**src/rtl/mult_share_arb_if.sv**
```systemverilog
// Request/response bundle for mult_share_arb: NREQ operand-pair requesters in,
// one tagged product stream out.
//
// Handshake rule for every valid/ready pair in this bundle:
//   - A transfer happens on a rising clk edge where valid && ready are both high.
//   - valid never depends combinationally on ready.
//   - Once valid is raised, it and its payload stay unchanged until the transfer.
interface mult_share_arb_if #(
  parameter int NREQ = 4,
  parameter int IDW  = 2
);
  logic [NREQ-1:0]      req_valid;
  logic [NREQ-1:0]      req_ready;
  logic [16*NREQ-1:0]   req_a;
  logic [16*NREQ-1:0]   req_b;
  logic                 rsp_valid;
  logic                 rsp_ready;
  logic [IDW-1:0]       rsp_id;
  logic [31:0]          rsp_product;

  // Requesters and the response consumer.
  modport master (
    output req_valid, req_a, req_b, rsp_ready,
    input  req_ready, rsp_valid, rsp_id, rsp_product
  );

  // The arbiter.
  modport slave (
    input  req_valid, req_a, req_b, rsp_ready,
    output req_ready, rsp_valid, rsp_id, rsp_product
  );
endinterface

```
**src/rtl/mult_share_arb.sv**
```systemverilog
// Round-robin arbiter sharing one external combinational 16x16 multiplier among
// NREQ requesters. Define MULT_SHARE_ARB_SKID_EN for a 2-entry output skid FIFO.
module mult_share_arb #(
  parameter int NREQ = 4,
  parameter int IDW  = 2
) (
  input  logic            clk,
  input  logic            rst,
  mult_share_arb_if.slave bus,
  output logic [15:0]     mul_a,
  output logic [15:0]     mul_b,
  input  logic [31:0]     mul_p,
  output logic [IDW-1:0]  dbg_rr_ptr,
  output logic [1:0]      dbg_count
);

  localparam logic [IDW:0]   NREQ_W   = (IDW+1)'(NREQ);
  localparam logic [IDW-1:0] LAST_IDX = IDW'(NREQ - 1);

  logic [IDW-1:0]    rr_ptr;
  logic [2*NREQ-1:0] req_dbl;
  logic [2*NREQ-1:0] req_shift;
  logic [NREQ-1:0]   req_rot;
  logic              grant_found;
  logic [IDW:0]      grant_sum;
  logic [IDW-1:0]    grant_idx;
  logic              slot_free;
  logic              accept;

  // Rotating a doubled copy puts index rr_ptr at bit 0, so the first set bit
  // of req_rot is the round-robin winner, offset from rr_ptr.
  assign req_dbl   = {bus.req_valid, bus.req_valid};
  assign req_shift = req_dbl >> rr_ptr;
  assign req_rot   = req_shift[NREQ-1:0];

  always_comb begin
    grant_found = 1'b0;
    grant_sum   = '0;
    for (int k = 0; k < NREQ; k++) begin
      if (!grant_found && req_rot[k]) begin
        grant_found = 1'b1;
        grant_sum   = {1'b0, rr_ptr} + (IDW+1)'(k);
      end
    end
    if (grant_sum >= NREQ_W) begin
      grant_sum = grant_sum - NREQ_W;
    end
    grant_idx = grant_sum[IDW-1:0];
  end

  always_comb begin
    mul_a = 16'h0000;
    mul_b = 16'h0000;
    for (int i = 0; i < NREQ; i++) begin
      if (grant_found && (grant_idx == IDW'(i))) begin
        mul_a = bus.req_a[16*i +: 16];
        mul_b = bus.req_b[16*i +: 16];
      end
    end
  end

  always_comb begin
    bus.req_ready = '0;
    for (int i = 0; i < NREQ; i++) begin
      bus.req_ready[i] = !rst && slot_free && grant_found && (grant_idx == IDW'(i));
    end
  end

  // The granted requester is valid by construction, so accept needs no req_valid term.
  assign accept = !rst && slot_free && grant_found;

  always_ff @(posedge clk or posedge rst) begin
    if (rst) begin
      rr_ptr <= '0;
    end else if (accept) begin
      rr_ptr <= (grant_idx == LAST_IDX) ? '0 : grant_idx + IDW'(1);
    end
  end

  assign dbg_rr_ptr = rr_ptr;

`ifdef MULT_SHARE_ARB_SKID_EN

  logic [IDW-1:0] id_mem   [2];
  logic [31:0]    prod_mem [2];
  logic           wr_ptr;
  logic           rd_ptr;
  logic [1:0]     fifo_count;
  logic [1:0]     count_next;
  logic           fifo_full_q;
  logic           push;
  logic           pop;

  // slot_free comes only from a flop, so req_ready never sees rsp_ready.
  assign slot_free = !fifo_full_q;
  assign push      = accept;
  assign pop       = (fifo_count != 2'd0) && bus.rsp_ready;

  always_comb begin
    count_next = fifo_count;
    case ({push, pop})
      2'b10:   count_next = fifo_count + 2'd1;
      2'b01:   count_next = fifo_count - 2'd1;
      default: count_next = fifo_count;
    endcase
  end

  always_ff @(posedge clk or posedge rst) begin
    if (rst) begin
      wr_ptr      <= 1'b0;
      rd_ptr      <= 1'b0;
      fifo_count  <= 2'd0;
      fifo_full_q <= 1'b0;
      for (int e = 0; e < 2; e++) begin
        id_mem[e]   <= '0;
        prod_mem[e] <= '0;
      end
    end else begin
      if (push) begin
        id_mem[wr_ptr]   <= grant_idx;
        prod_mem[wr_ptr] <= mul_p;
        wr_ptr           <= ~wr_ptr;
      end
      if (pop) begin
        rd_ptr <= ~rd_ptr;
      end
      fifo_count  <= count_next;
      fifo_full_q <= (count_next == 2'd2);
    end
  end

  assign bus.rsp_valid   = (fifo_count != 2'd0);
  assign bus.rsp_id      = id_mem[rd_ptr];
  assign bus.rsp_product = prod_mem[rd_ptr];
  assign dbg_count       = fifo_count;

`else

  logic           rsp_valid_q;
  logic [IDW-1:0] rsp_id_q;
  logic [31:0]    rsp_product_q;

  assign slot_free = !rsp_valid_q || bus.rsp_ready;

  // A new accept overwrites a result being consumed in the same cycle.
  always_ff @(posedge clk or posedge rst) begin
    if (rst) begin
      rsp_valid_q   <= 1'b0;
      rsp_id_q      <= '0;
      rsp_product_q <= '0;
    end else if (accept) begin
      rsp_valid_q   <= 1'b1;
      rsp_id_q      <= grant_idx;
      rsp_product_q <= mul_p;
    end else if (rsp_valid_q && bus.rsp_ready) begin
      rsp_valid_q <= 1'b0;
    end
  end

  assign bus.rsp_valid   = rsp_valid_q;
  assign bus.rsp_id      = rsp_id_q;
  assign bus.rsp_product = rsp_product_q;
  assign dbg_count       = {1'b0, rsp_valid_q};

`endif

endmodule

```
**src/flat_wrapper.sv**
```systemverilog
// flat-port wrapper written by rule: the top's interface ports become plain ports
module mult_share_arb_flat 
#(
  parameter int NREQ = 4,
  parameter int IDW  = 2
)
  (clk, rst, mul_a, mul_b, mul_p, dbg_rr_ptr, dbg_count, bus_req_valid, bus_req_a, bus_req_b, bus_rsp_ready, bus_req_ready, bus_rsp_valid, bus_rsp_id, bus_rsp_product);
  mult_share_arb_if #(.NREQ(NREQ), .IDW(IDW)) bus_i ();
  input  logic clk;
  input  logic rst;
  output logic [15:0] mul_a;
  output logic [15:0] mul_b;
  input  logic [31:0] mul_p;
  output logic [IDW-1:0] dbg_rr_ptr;
  output logic [1:0] dbg_count;
  input wire logic [$bits(bus_i.req_valid)-1:0] bus_req_valid;
  input wire logic [$bits(bus_i.req_a)-1:0] bus_req_a;
  input wire logic [$bits(bus_i.req_b)-1:0] bus_req_b;
  input wire logic [$bits(bus_i.rsp_ready)-1:0] bus_rsp_ready;
  output wire logic [$bits(bus_i.req_ready)-1:0] bus_req_ready;
  output wire logic [$bits(bus_i.rsp_valid)-1:0] bus_rsp_valid;
  output wire logic [$bits(bus_i.rsp_id)-1:0] bus_rsp_id;
  output wire logic [$bits(bus_i.rsp_product)-1:0] bus_rsp_product;
  assign bus_i.req_valid = bus_req_valid;
  assign bus_i.req_a = bus_req_a;
  assign bus_i.req_b = bus_req_b;
  assign bus_i.rsp_ready = bus_rsp_ready;
  assign bus_req_ready = bus_i.req_ready;
  assign bus_rsp_valid = bus_i.rsp_valid;
  assign bus_rsp_id = bus_i.rsp_id;
  assign bus_rsp_product = bus_i.rsp_product;
  mult_share_arb #(.NREQ(NREQ), .IDW(IDW)) u_core (.clk(clk), .rst(rst), .bus(bus_i), .mul_a(mul_a), .mul_b(mul_b), .mul_p(mul_p), .dbg_rr_ptr(dbg_rr_ptr), .dbg_count(dbg_count));
endmodule
```
**config.mk**
```make
export PLATFORM = ihp-sg13g2
export DESIGN_NAME = mult_share_arb_flat
export DESIGN_NICKNAME = d
export VERILOG_FILES = /design/src/rtl/mult_share_arb_if.sv /design/src/rtl/mult_share_arb.sv /design/src/flat_wrapper.sv
export SDC_FILE = /design/constraint.sdc
export NUM_CORES = 1
export LEC_CHECK = 0
export ABC_AREA = 1
export BUFFER_PORTS_ARGS = -buffer_cell sg13g2_buf_2
export CORE_MARGIN = 20
export CORE_UTILIZATION = 47
export CTS_CLUSTER_SIZE = 6
export DETAILED_ROUTE_END_ITERATION = 10
export PLACE_DENSITY = 0.89
export SYNTH_ARGS = -nofsm -noshare
export SYNTH_HDL_FRONTEND = slang
export SYNTH_SLANG_ARGS = --single-unit
export TNS_END_PERCENT = 50
```
**constraint.sdc**
```tcl
create_clock -name clk -period 5.35 [get_ports clk]
set_input_delay 1.07 -clock clk [delete_from_list [all_inputs] [get_ports clk]]
set_output_delay 1.07 -clock clk [all_outputs]
set_load 0.02 [all_outputs]
```
-- Word level (Yosys, flattened, before mapping)
Cells that the tools add are included.
- add/subtract/negate cells: 5
- magnitude comparators: 1
- equal/unequal tests: 3
- shift-type cells: 1
- mux-type cells: 20
- reduce and logical (&&, ||, !) cells: 22
- operators with widths (operator ; count):
    $mux W16 ; 8
    $logic_and A1 B1 Y1 ; 14
    $mux W3 ; 3
    $shr A8 B2 Y4 ; 1
    $add A2 B2 Y3 const B ; 2
    $mux W1 ; 6
    $mux W2 ; 3
    $logic_not A1 Y1 ; 5
    $eq A2 B2 Y1 const B ; 2
    $add A2 B1 Y3 const B ; 1
    $ge A3 B3 Y1 const B ; 1
    $add A2 B1 Y2 const B ; 1
    $eq A2 B1 Y1 const B ; 1
    $logic_not A2 Y1 ; 1
    $reduce_bool A2 Y1 ; 1
    $sub A2 B1 Y2 const B ; 1
    $logic_or A1 B1 Y1 ; 1
- register bits after elaboration: 37
- word-level logic and storage cells: 56

-- Logic depth before layout (Yosys ltp)
Gate-level depths: netlist of run 1.
- word-level depth: 19
- gate-level depth with buffers: 15
- depth with buffers taken out: 14

-- Worst setup path after synthesis of run 1
OpenSTA, ideal clock, no wires.
- path type: input to output
- start point: input port rst
- end point: output port bus_req_ready[0]
- data arrival time: 2.306 ns
- required time: 4.280 ns
- slack: 1.974 ns
- stages on the path: 5
- path buffers: 2
- cells stage by stage: inv_1 nand3_1 buf_1 buf_2 nor3_1
- word-level cells in the longest chain between the ends: 4
- RTL lines (what ; line ; RTL):
    from (decl) ; flat_wrapper.sv:10 ; input logic rst;
    $logic_not A1 Y1 ; mult_share_arb.sv:65 ; bus.req_ready[i] = !rst && slot_free && grant_found && (grant_idx == IDW'(i));
    $logic_and A1 B1 Y1 (3 in a row) ; mult_share_arb.sv:65 ;
    to (decl) ; flat_wrapper.sv:20 ; output wire logic [$bits(bus_i.req_ready)-1:0] bus_req_ready;
No other way between the ends.

-- Worst setup path after layout of run 1
- start point: input port bus_req_valid[3]
- end point: output port mul_b[13]
- word-level cells in the longest chain between the ends: 19
- elaborated cells between the ends (all ways): 30
- those cells by class: add/sub (1); order compare (1); eq/ne (3); shift (1); mux (13); reduce/logical (11)
- RTL lines (what ; line ; RTL):
    from (decl) ; flat_wrapper.sv:16 ; input wire logic [$bits(bus_i.req_valid)-1:0] bus_req_valid;
    $shr A8 B2 Y4 * ; mult_share_arb.sv:33 ; assign req_shift = req_dbl >> rr_ptr;
    $mux W1 ; mult_share_arb.sv:40 ; if (!grant_found && req_rot[k]) begin
    $logic_not A1 Y1 ; mult_share_arb.sv:40 ;
    $logic_and A1 B1 Y1 ; mult_share_arb.sv:40 ;
    $mux W1 ; mult_share_arb.sv:40 ;
    $logic_not A1 Y1 ; mult_share_arb.sv:40 ;
    $logic_and A1 B1 Y1 ; mult_share_arb.sv:40 ;
    $mux W1 ; mult_share_arb.sv:40 ;
    $logic_not A1 Y1 ; mult_share_arb.sv:40 ;
    $logic_and A1 B1 Y1 ; mult_share_arb.sv:40 ;
    $mux W3 ; mult_share_arb.sv:40 ;
    $ge A3 B3 Y1 or $sub A2 B1 Y2 (tied branches) ; mult_share_arb.sv:45, mult_share_arb.sv:46 ;
    $mux W2 ; mult_share_arb.sv:45 ; if (grant_sum >= NREQ_W) begin
    $logic_not A2 Y1 ; mult_share_arb.sv:55 ; if (grant_found && (grant_idx == IDW'(i))) begin
    $logic_and A1 B1 Y1 ; mult_share_arb.sv:55 ;
    $mux W16 (3 in a row) ; mult_share_arb.sv:55 ;
    $mux W16 * ; mult_share_arb.sv:55 ;
    to (decl) ; flat_wrapper.sv:12 ; output logic [15:0] mul_b;
Mark *: on every way between the ends. The rest lies on a longest branch, timed or not.

==> flow_summary.toml, run 1 <==
[run_status]
status = "finished clean"

[timing]
hold_viol = 0
setup_tns_ps = 0
rsz0062_at_grt = "false"
drv_slew = 0
worst_slew_pin_slew_ps = 275.2
drv_fanout = 0
max_freq_mhz = 263.5
setup_violations = 0
setup_ws_ps = 1555
finalCritPeriodShare = 0.7094
maxSlewHeadroom = 0.8903
period_needed_ps = 3795
fin_worst_skew_ps = 4.854

[logic_synthesis]
synth_top_area_cell = "dfrbpq_1"
syn_inst = 392
synth_area_leaders = "dfrbpq_1 35%, mux2_1 11%, nand3_1 7.5%"
ys_types = 24
synth.most_common_cell = "nand2_1"
yosys_warnings = 1
netlist_area_um2 = 5189
avgSynthCellArea_um2 = 13.24
synth-simple-area-share = 0.4147
ys_seq_area_frac = 0.3493
synth_commonest_cells = "49 x nand2_1, 43 x inv_1, 43 x nand3_1"
synth_top_area_frac = 0.3493
synthFlopType = "dfrbpq_1"
muxShareOfSynthArea = 0.1119
yosys.area_share.xor_xnor = 0.002797
synth_fp_nets = 559
synth-compound-area-share = 0.008741
ys_ff_latch = 37
synth_comb_area_leader = "simple AND/OR/NAND/NOR gates"

[global_routing]
grt_pass1_wl_um = 26900
grt_max_degree = 9
grt.overflow.total = 0
grt_use_metal2 = 0.3247
track_usage = 0.1158
grtUsagemetal4 = 0.002842
grt_pass1_vias = 3650
grtUsagemetal3 = 0.1573
busiest_layer = "Metal2"
antenna_found_initial = 0

[final_layout]
n_antenna_cell = 0
design_area_um2 = 7515
multiInputGateArea_um2 = 2792
final_nets = 823
synthToLayoutAreaGrowth_pct = 44.83
drive_gt1_frac = 0.4262
fillers = 553
fin_cells = 657
layout.area.seq_um2 = 1813

[die]
core_area_um2 = 10680
die_x_um = 145.1
dieArea_um2 = 21050
initial_core_util = 0.4859
dieHeight_um = 145.1
io_pins = 242
rows = 27
taps = 0

[setup_path]
critPathRequiredTime_ps = 4280
r2r-start = "u_core.dbg_rr_ptr[0]"
worstSetupStartpoint = "bus_req_valid[3]"
path_cells = "buf_2 -> inv_1 -> nand2_1 -> nand2_2 -> nand2_2 -> nand2_2 -> nand2_1 -> nand3_1 -> nand2_2 -> buf_1 -> buf_1 -> buf_1 -> buf_1 -> nor3_1 -> nor2_1 -> nand3_1 -> buf_2"
endpoint = "mul_b[13]"
timing.rr.end = "u_core.bus.rsp_product[19]"
rrSetupSlack_ps = 3070
worst-path-max-fanout = 8
start_kind = "primary input"
cp_slowest_stage_delay_ps = 200
crit_cells = 17
crit_family = "buffers and inverters"
path_buf_inv = 7
cp-end-kind = "output pin"
arrival_ps = 2730
crit_type = "primary input to output pin"
r2r_cells = 12
slowest_stage = "buf_1"

[placement]
dp_slack_ps = 1588
routabilityCongestion = 0.6266
dp.cells = 645
dp_hpwl_um = 16100
port_buffers = 240
placed_cell_area_um2 = 7368

[routing]
routed-wl-metal4_um = 956
ant_nets = 0
wl_metal3_um = 7181
dr.pass1.iters = 5
wl_um = 18500
drt_iter0_drc = 321
wire_per_inst_um = 28.15
metal2_length_um = 10360
drc = 0
via_count = 3714
drt-vias-per-instance = 5.653

[clock_tree]
cts_setup_buffers = 0
ctsHoldBuffers = 0
htree_levels = 3
clock_latency_ps = 220
cts-root-buf = "buf_4"
cts.sinks = 37
tritoncts = "done"
cts_buffers = 9
clockBufferDepth = 2
cts_resized = 0
clk_pin_slew_worst_paths_ps = 40

[min_path]
hp-class = "flop to flop"

[flow_run]
cap_violations = 0
## cells in the final DEF (no fill, tap or decap)
cell type	n
buf_2	240
nand2_1	49
inv_1	46
nand3_1	43
buf_1	43
dfrbpq_1	37
nor2_1	34
nor3_1	33
mux2_1	32
nand4_1	32
nor2b_1	22
nand2_2	13
nor2b_2	11
buf_4	9
inv_2	3
nor2_2	2
inv_4	1
nand2b_1	1
xor2_1	1
a21oi_2	1
a21oi_1	1
a21o_1	1
o21ai_1	1
tielo	1
## cells by family (layout without fill, tap and decap cells)
group | count (synthesis) | in the layout
compound gates | 4 | 4
other cells | 1 | 1
flops | 37 | 37
mux | 32 | 32
xor+xnor | 1 | 1
simple gates | 240 | 240
buf+inv | 77 | 342
## tightest hold or removal path, cell delays in order (launching register included)
cell and delay [ps]:
dfrbpq_1 180, nand2_1 40, o21ai_1 50
## worst min-delay path by stage
| stage | startpoint | end | slack [ps] | cells past startpoint |
|---|---|---|---|---|
| 2_1_floorplan | u_core.bus.rsp_id[1] | u_core.bus.rsp_id[1] | 330 | 2 |
| 3_3_place_gp | u_core.bus.rsp_id[1] | u_core.bus.rsp_id[1] | 280 | 2 |
| 3_5_place_dp | u_core.bus.rsp_id[1] | u_core.bus.rsp_id[1] | 300 | 2 |
| 6_report | u_core.bus.rsp_id[1] | u_core.bus.rsp_id[1] | 310 | 2 |
| 5_1_grt | u_core.bus.rsp_id[1] | u_core.bus.rsp_id[1] | 330 | 2 |
| 4_1_cts | u_core.bus.rsp_id[1] | u_core.bus.rsp_id[1] | 310 | 2 |
## flip-flops by register name, summed over array words and instances, names as in the netlist
name / count
u_core.bus.rsp_product: 32
u_core.dbg_rr_ptr: 2
u_core.bus.rsp_id: 2
u_core.bus.rsp_valid: 1
## per-stage QoR
| step | util | hold WS (ps) |
|---|---|---|
| 2_1_floorplan | - | 328.8 |
| 3_3_place_gp | 0.6899 | 280.3 |
| 3_5_place_dp | 0.6899 | 296.4 |
| 4_1_cts | 0.7037 | 307.9 |
| 5_1_grt | 0.7037 | 325.1 |
| 6_report | 0.7037 | 311.2 |
## area by class of cell
class	count	area share
multi-input combinational	277	0.3716
inverter	47	0.03549
clock buffer	9	0.01738
clock inverter	3	0.002173
tie	1	0.0009657
timing repair buffer	283	0.3312
sequential	37	0.2412
## metal layers
metal,vias up,part of all wire
Metal5,-,0
Metal4,0,0.052
Metal3,170,0.39
Metal2,1697,0.56
Metal1,1847,-
Power of run 1 is not shown: default switching activity piles up to over one toggle a cycle in this logic, so the estimate is an artifact.
==> run 2: changes to the inputs <==
Settings changed: CORE_UTILIZATION 47 to 43, PLACE_DENSITY 0.89 to 0.82.
Clock period 5.35 ns to 3.9 ns, I/O delays scaled along.
==> flow_summary.toml, run 2 (same netlist as run 1, synthesis figures left out) <==
[timing]
maxSlewHeadroom = 0.8704
drv_slew = 0
finalCritPeriodShare = 0.8287
hold_viol = 0
setup_tns_ps = 0
setup_violations = 0
fin_worst_skew_ps = 4.091
rsz0062_at_grt = "false"
max_freq_mhz = 309.4
worst_slew_pin_slew_ps = 325.0
setup_ws_ps = 668.0
drv_fanout = 0
whs_ps = 292.1
period_needed_ps = 3232

[min_path]
holdPathEnd = "u_core.bus.rsp_id[1]"
hold_depth = 2
min-delay-start = "u_core.bus.rsp_id[1]"
hp-class = "flop to flop"

[die]
io_pins = 242
rows = 28
taps = 0
dieArea_um2 = 22460
die_x_um = 149.9
dieHeight_um = 149.9
core_area_um2 = 11580
initial_core_util = 0.4480

[setup_path]
arrival_ps = 2450
rrSetupSlack_ps = 2010
crit_type = "primary input to output pin"
critPathRequiredTime_ps = 3120
cp-end-kind = "output pin"
r2r_cells = 9
start_kind = "primary input"
r2r-start = "u_core.dbg_rr_ptr[0]"
timing.rr.end = "u_core.bus.rsp_product[14]"
worst-path-max-fanout = 8

[routing]
metal2_length_um = 10630
routed-wl-metal4_um = 1005
wire_per_inst_um = 27.90
via_count = 3657
drc = 0
wl_um = 18310
drt-vias-per-instance = 5.575
drt_iter0_drc = 187
dr.pass1.iters = 5
ant_nets = 0
wl_metal3_um = 6672

[clock_tree]
cts-root-buf = "buf_4"
clk_pin_slew_worst_paths_ps = 40
tritoncts = "done"
cts.sinks = 37
cts_setup_buffers = 0
clockBufferDepth = 2
htree_levels = 3
cts_buffers = 9
cts_resized = 0
ctsHoldBuffers = 0
clock_latency_ps = 220

[final_layout]
final_cell_mix = "241 x buf_2, 49 x nand2_1, 46 x inv_1"
fin_cells = 656
final_common_cell = "buf_2"
synthToLayoutAreaGrowth_pct = 44.72
fillers = 665
n_antenna_cell = 0
multiInputGateArea_um2 = 2792
largest_register_ffs = 32
final_nets = 822
drive_gt1_frac = 0.4284
layout.area.seq_um2 = 1813

[flow_run]
cap_violations = 0

[run_status]
status = "finished clean"

[placement]
routabilityCongestion = 0.6377
dp.cells = 644
port_buffers = 240
dp_hpwl_um = 16040
dp_slack_ps = 697.8

[global_routing]
grt_pass1_vias = 3631
antenna_found_initial = 0
grt_pass1_wl_um = 26180
grt.overflow.total = 0
grt_max_degree = 9
track_usage = 0.1075
[run 2: cell type report]
class | count | area share
clock buffers | 9 | 0.01740
multi-input cells | 277 | 0.3718
inverters | 47 | 0.03552
repair buffers | 282 | 0.3308
flip-flops and latches | 37 | 0.2414
tie cells | 1 | 0.0009664
clock inverters | 3 | 0.002174
[run 2: layer usage]
metal	global-route usage	vias up	share of wire
Metal2	0.3029	1679	0.58
Metal5	0	-	0
Metal4	0.001464	0	0.055
Metal3	0.1453	137	0.36
Metal1	-	1841	-
[run 2: worst max path at each step]
stage / startpoint / to / slack [ps] / cells past startpoint
finish: bus_req_valid[0] / mul_a[13] / 670 / 16
floorplan: rst / bus_req_ready[0] / 1100 / 5
detailed placement: bus_req_valid[0] / mul_a[13] / 700 / 16
global placement: bus_req_valid[3] / mul_a[7] / 790 / 17
CTS: bus_req_valid[0] / mul_a[13] / 680 / 16
global route: bus_req_valid[3] / mul_a[13] / 480 / 17
[run 2: critical path, cell delays in order]
cell,delay [ps]
buf_2,70
nand2_1,60
nand3_1,110
nand2_2,80
inv_1,50
nand2_1,40
nand3_1,100
nand2_2,100
buf_1,170
buf_1,180
buf_1,190
buf_1,190
nor3_1,80
nor2_1,80
nand3_1,70
buf_2,120
[run 2: per-stage QoR]
stage	cell area, um^2	util
2_1_floorplan	5189	-
3_3_place_gp	7363	0.6357
3_5_place_dp	7363	0.6357
4_1_cts	7510	0.6483
5_1_grt	7510	0.6483
6_report	7510	0.6483
Power of run 2 is left out for the same reason.
==> run 3: changes to the inputs <==
Settings changed: CORE_UTILIZATION 43 to 39, PLACE_DENSITY 0.82 to 0.78.
Clock period 3.9 ns to 2.8 ns, I/O delays scaled along.
==> flow_summary.toml, run 3 (same netlist as run 1, synthesis figures left out) <==
[run_status]
status = "finished clean"

[timing]
drv_slew = 0
rsz0062_at_grt = "false"
period_needed_ps = 2508
worst_slew_pin_slew_ps = 236.4
setup_violations = 0
hold_viol = 0
max_freq_mhz = 398.7
fin_worst_skew_ps = 4.008
drv_fanout = 0
finalCritPeriodShare = 0.8959
maxSlewHeadroom = 0.9057
setup_tns_ps = 0

[die]
initial_core_util = 0.4126
dieHeight_um = 155.4
core_area_um2 = 12580
taps = 0
die_x_um = 155.4
rows = 29
io_pins = 242
dieArea_um2 = 24130

[final_layout]
fillers = 724
largest_register_ffs = 32
synthToLayoutAreaGrowth_pct = 45.56
drive_gt1_frac = 0.4266
multiInputGateArea_um2 = 2792
final_common_cell = "buf_2"
fin_cells = 661
final_cell_mix = "241 x buf_2, 49 x nand2_1, 46 x inv_1"
layout.area.seq_um2 = 1813
n_antenna_cell = 0
final_nets = 827

[routing]
metal2_length_um = 10850
wl_metal3_um = 7078
via_count = 3593
wl_um = 18610
drt_iter0_drc = 234
dr.pass1.iters = 4
top_layer = "Metal4"
wire_per_inst_um = 28.16
drt-vias-per-instance = 5.436
routed-wl-metal4_um = 682
drc = 0
ant_nets = 0

[placement]
dp_hpwl_um = 16330
dp.cells = 649
port_buffers = 240
routabilityCongestion = 0.6348

[setup_path]
arrival_ps = 1950
worst-path-max-fanout = 8
start_kind = "primary input"
cp-end-kind = "output pin"
r2r-start = "u_core.dbg_rr_ptr[0]"
timing.rr.end = "u_core.bus.rsp_product[9]"
r2r_cells = 11
crit_type = "primary input to output pin"
rrSetupSlack_ps = 830
critPathRequiredTime_ps = 2240

[clock_tree]
cts_setup_buffers = 0
htree_levels = 3
clockBufferDepth = 2
ctsHoldBuffers = 0
tritoncts = "done"
cts-root-buf = "buf_4"
cts_buffers = 9
clk_pin_slew_worst_paths_ps = 40
clock_latency_ps = 220
cts_resized = 0
cts.sinks = 37

[global_routing]
grt_pass1_wl_um = 26980
grt.overflow.total = 0
track_usage = 0.1013
antenna_found_initial = 0
grt_pass1_vias = 3690
grt_max_degree = 9

[flow_run]
cap_violations = 0

[min_path]
min-delay-start = "u_core.bus.rsp_id[1]"
hold_depth = 2
holdPathEnd = "u_core.bus.rsp_id[1]"
hp-class = "flop to flop"
run 3: cell count changes in the layout (fill, tap and decap cells not counted):
cell,previous run,this run
buf_4,9,10
buf_1,41,45
run 3: layout make-up:
type | count | area share
multi-input combinational | 277 | 0.3697
timing repair buffer | 287 | 0.3346
sequential | 37 | 0.2400
inverter | 47 | 0.03531
clock buffer | 9 | 0.01730
clock inverter | 3 | 0.002162
tie | 1 | 0.0009608
run 3: critical path: stages:
cell and delay (ps):
buf_2 60, inv_1 30, nand2_1 70, nand2_2 80, nand2_2 80, nand2_2 60, nand3_1 90, nand2_2 50
nand2_1 60, nand2_2 70, buf_1 170, buf_1 200, nor3_1 70, nor2_1 70, nand3_1 100, buf_2 120
run 3: stage by stage:
step                cell area, um^2  worst slack, ps    util  hold WS [ps]
finish                         7553            291.6  0.6006         302.5
global route                   7553            153.4  0.6006         331.8
CTS                            7553            301.3  0.6006         305.4
detailed placement             7406            311.1  0.5889         294.5
global placement               7406            370.4  0.5889         281.2
floorplan                      5189            443.9       -         328.8
run 3: worst max path at each step:
| stage | cells past startpoint | slack [ps] | start | to |
|---|---|---|---|---|
| after floorplan | 5 | 440 | rst | bus_req_ready[0] |
| after global placement | 16 | 370 | bus_req_valid[3] | mul_a[12] |
| after detailed placement | 16 | 310 | bus_req_valid[3] | mul_a[10] |
| after CTS | 16 | 300 | bus_req_valid[3] | mul_a[10] |
| after global routing | 16 | 150 | bus_req_valid[3] | mul_a[7] |
| final | 16 | 290 | bus_req_valid[3] | mul_a[12] |
run 3: per-layer routing:
metal	global-route usage	vias up
Metal5	0	-
Metal4	0.005374	0
Metal3	0.1400	92
Metal2	0.2775	1648
Metal1	-	1853
Power of run 3 is left out for the same reason.
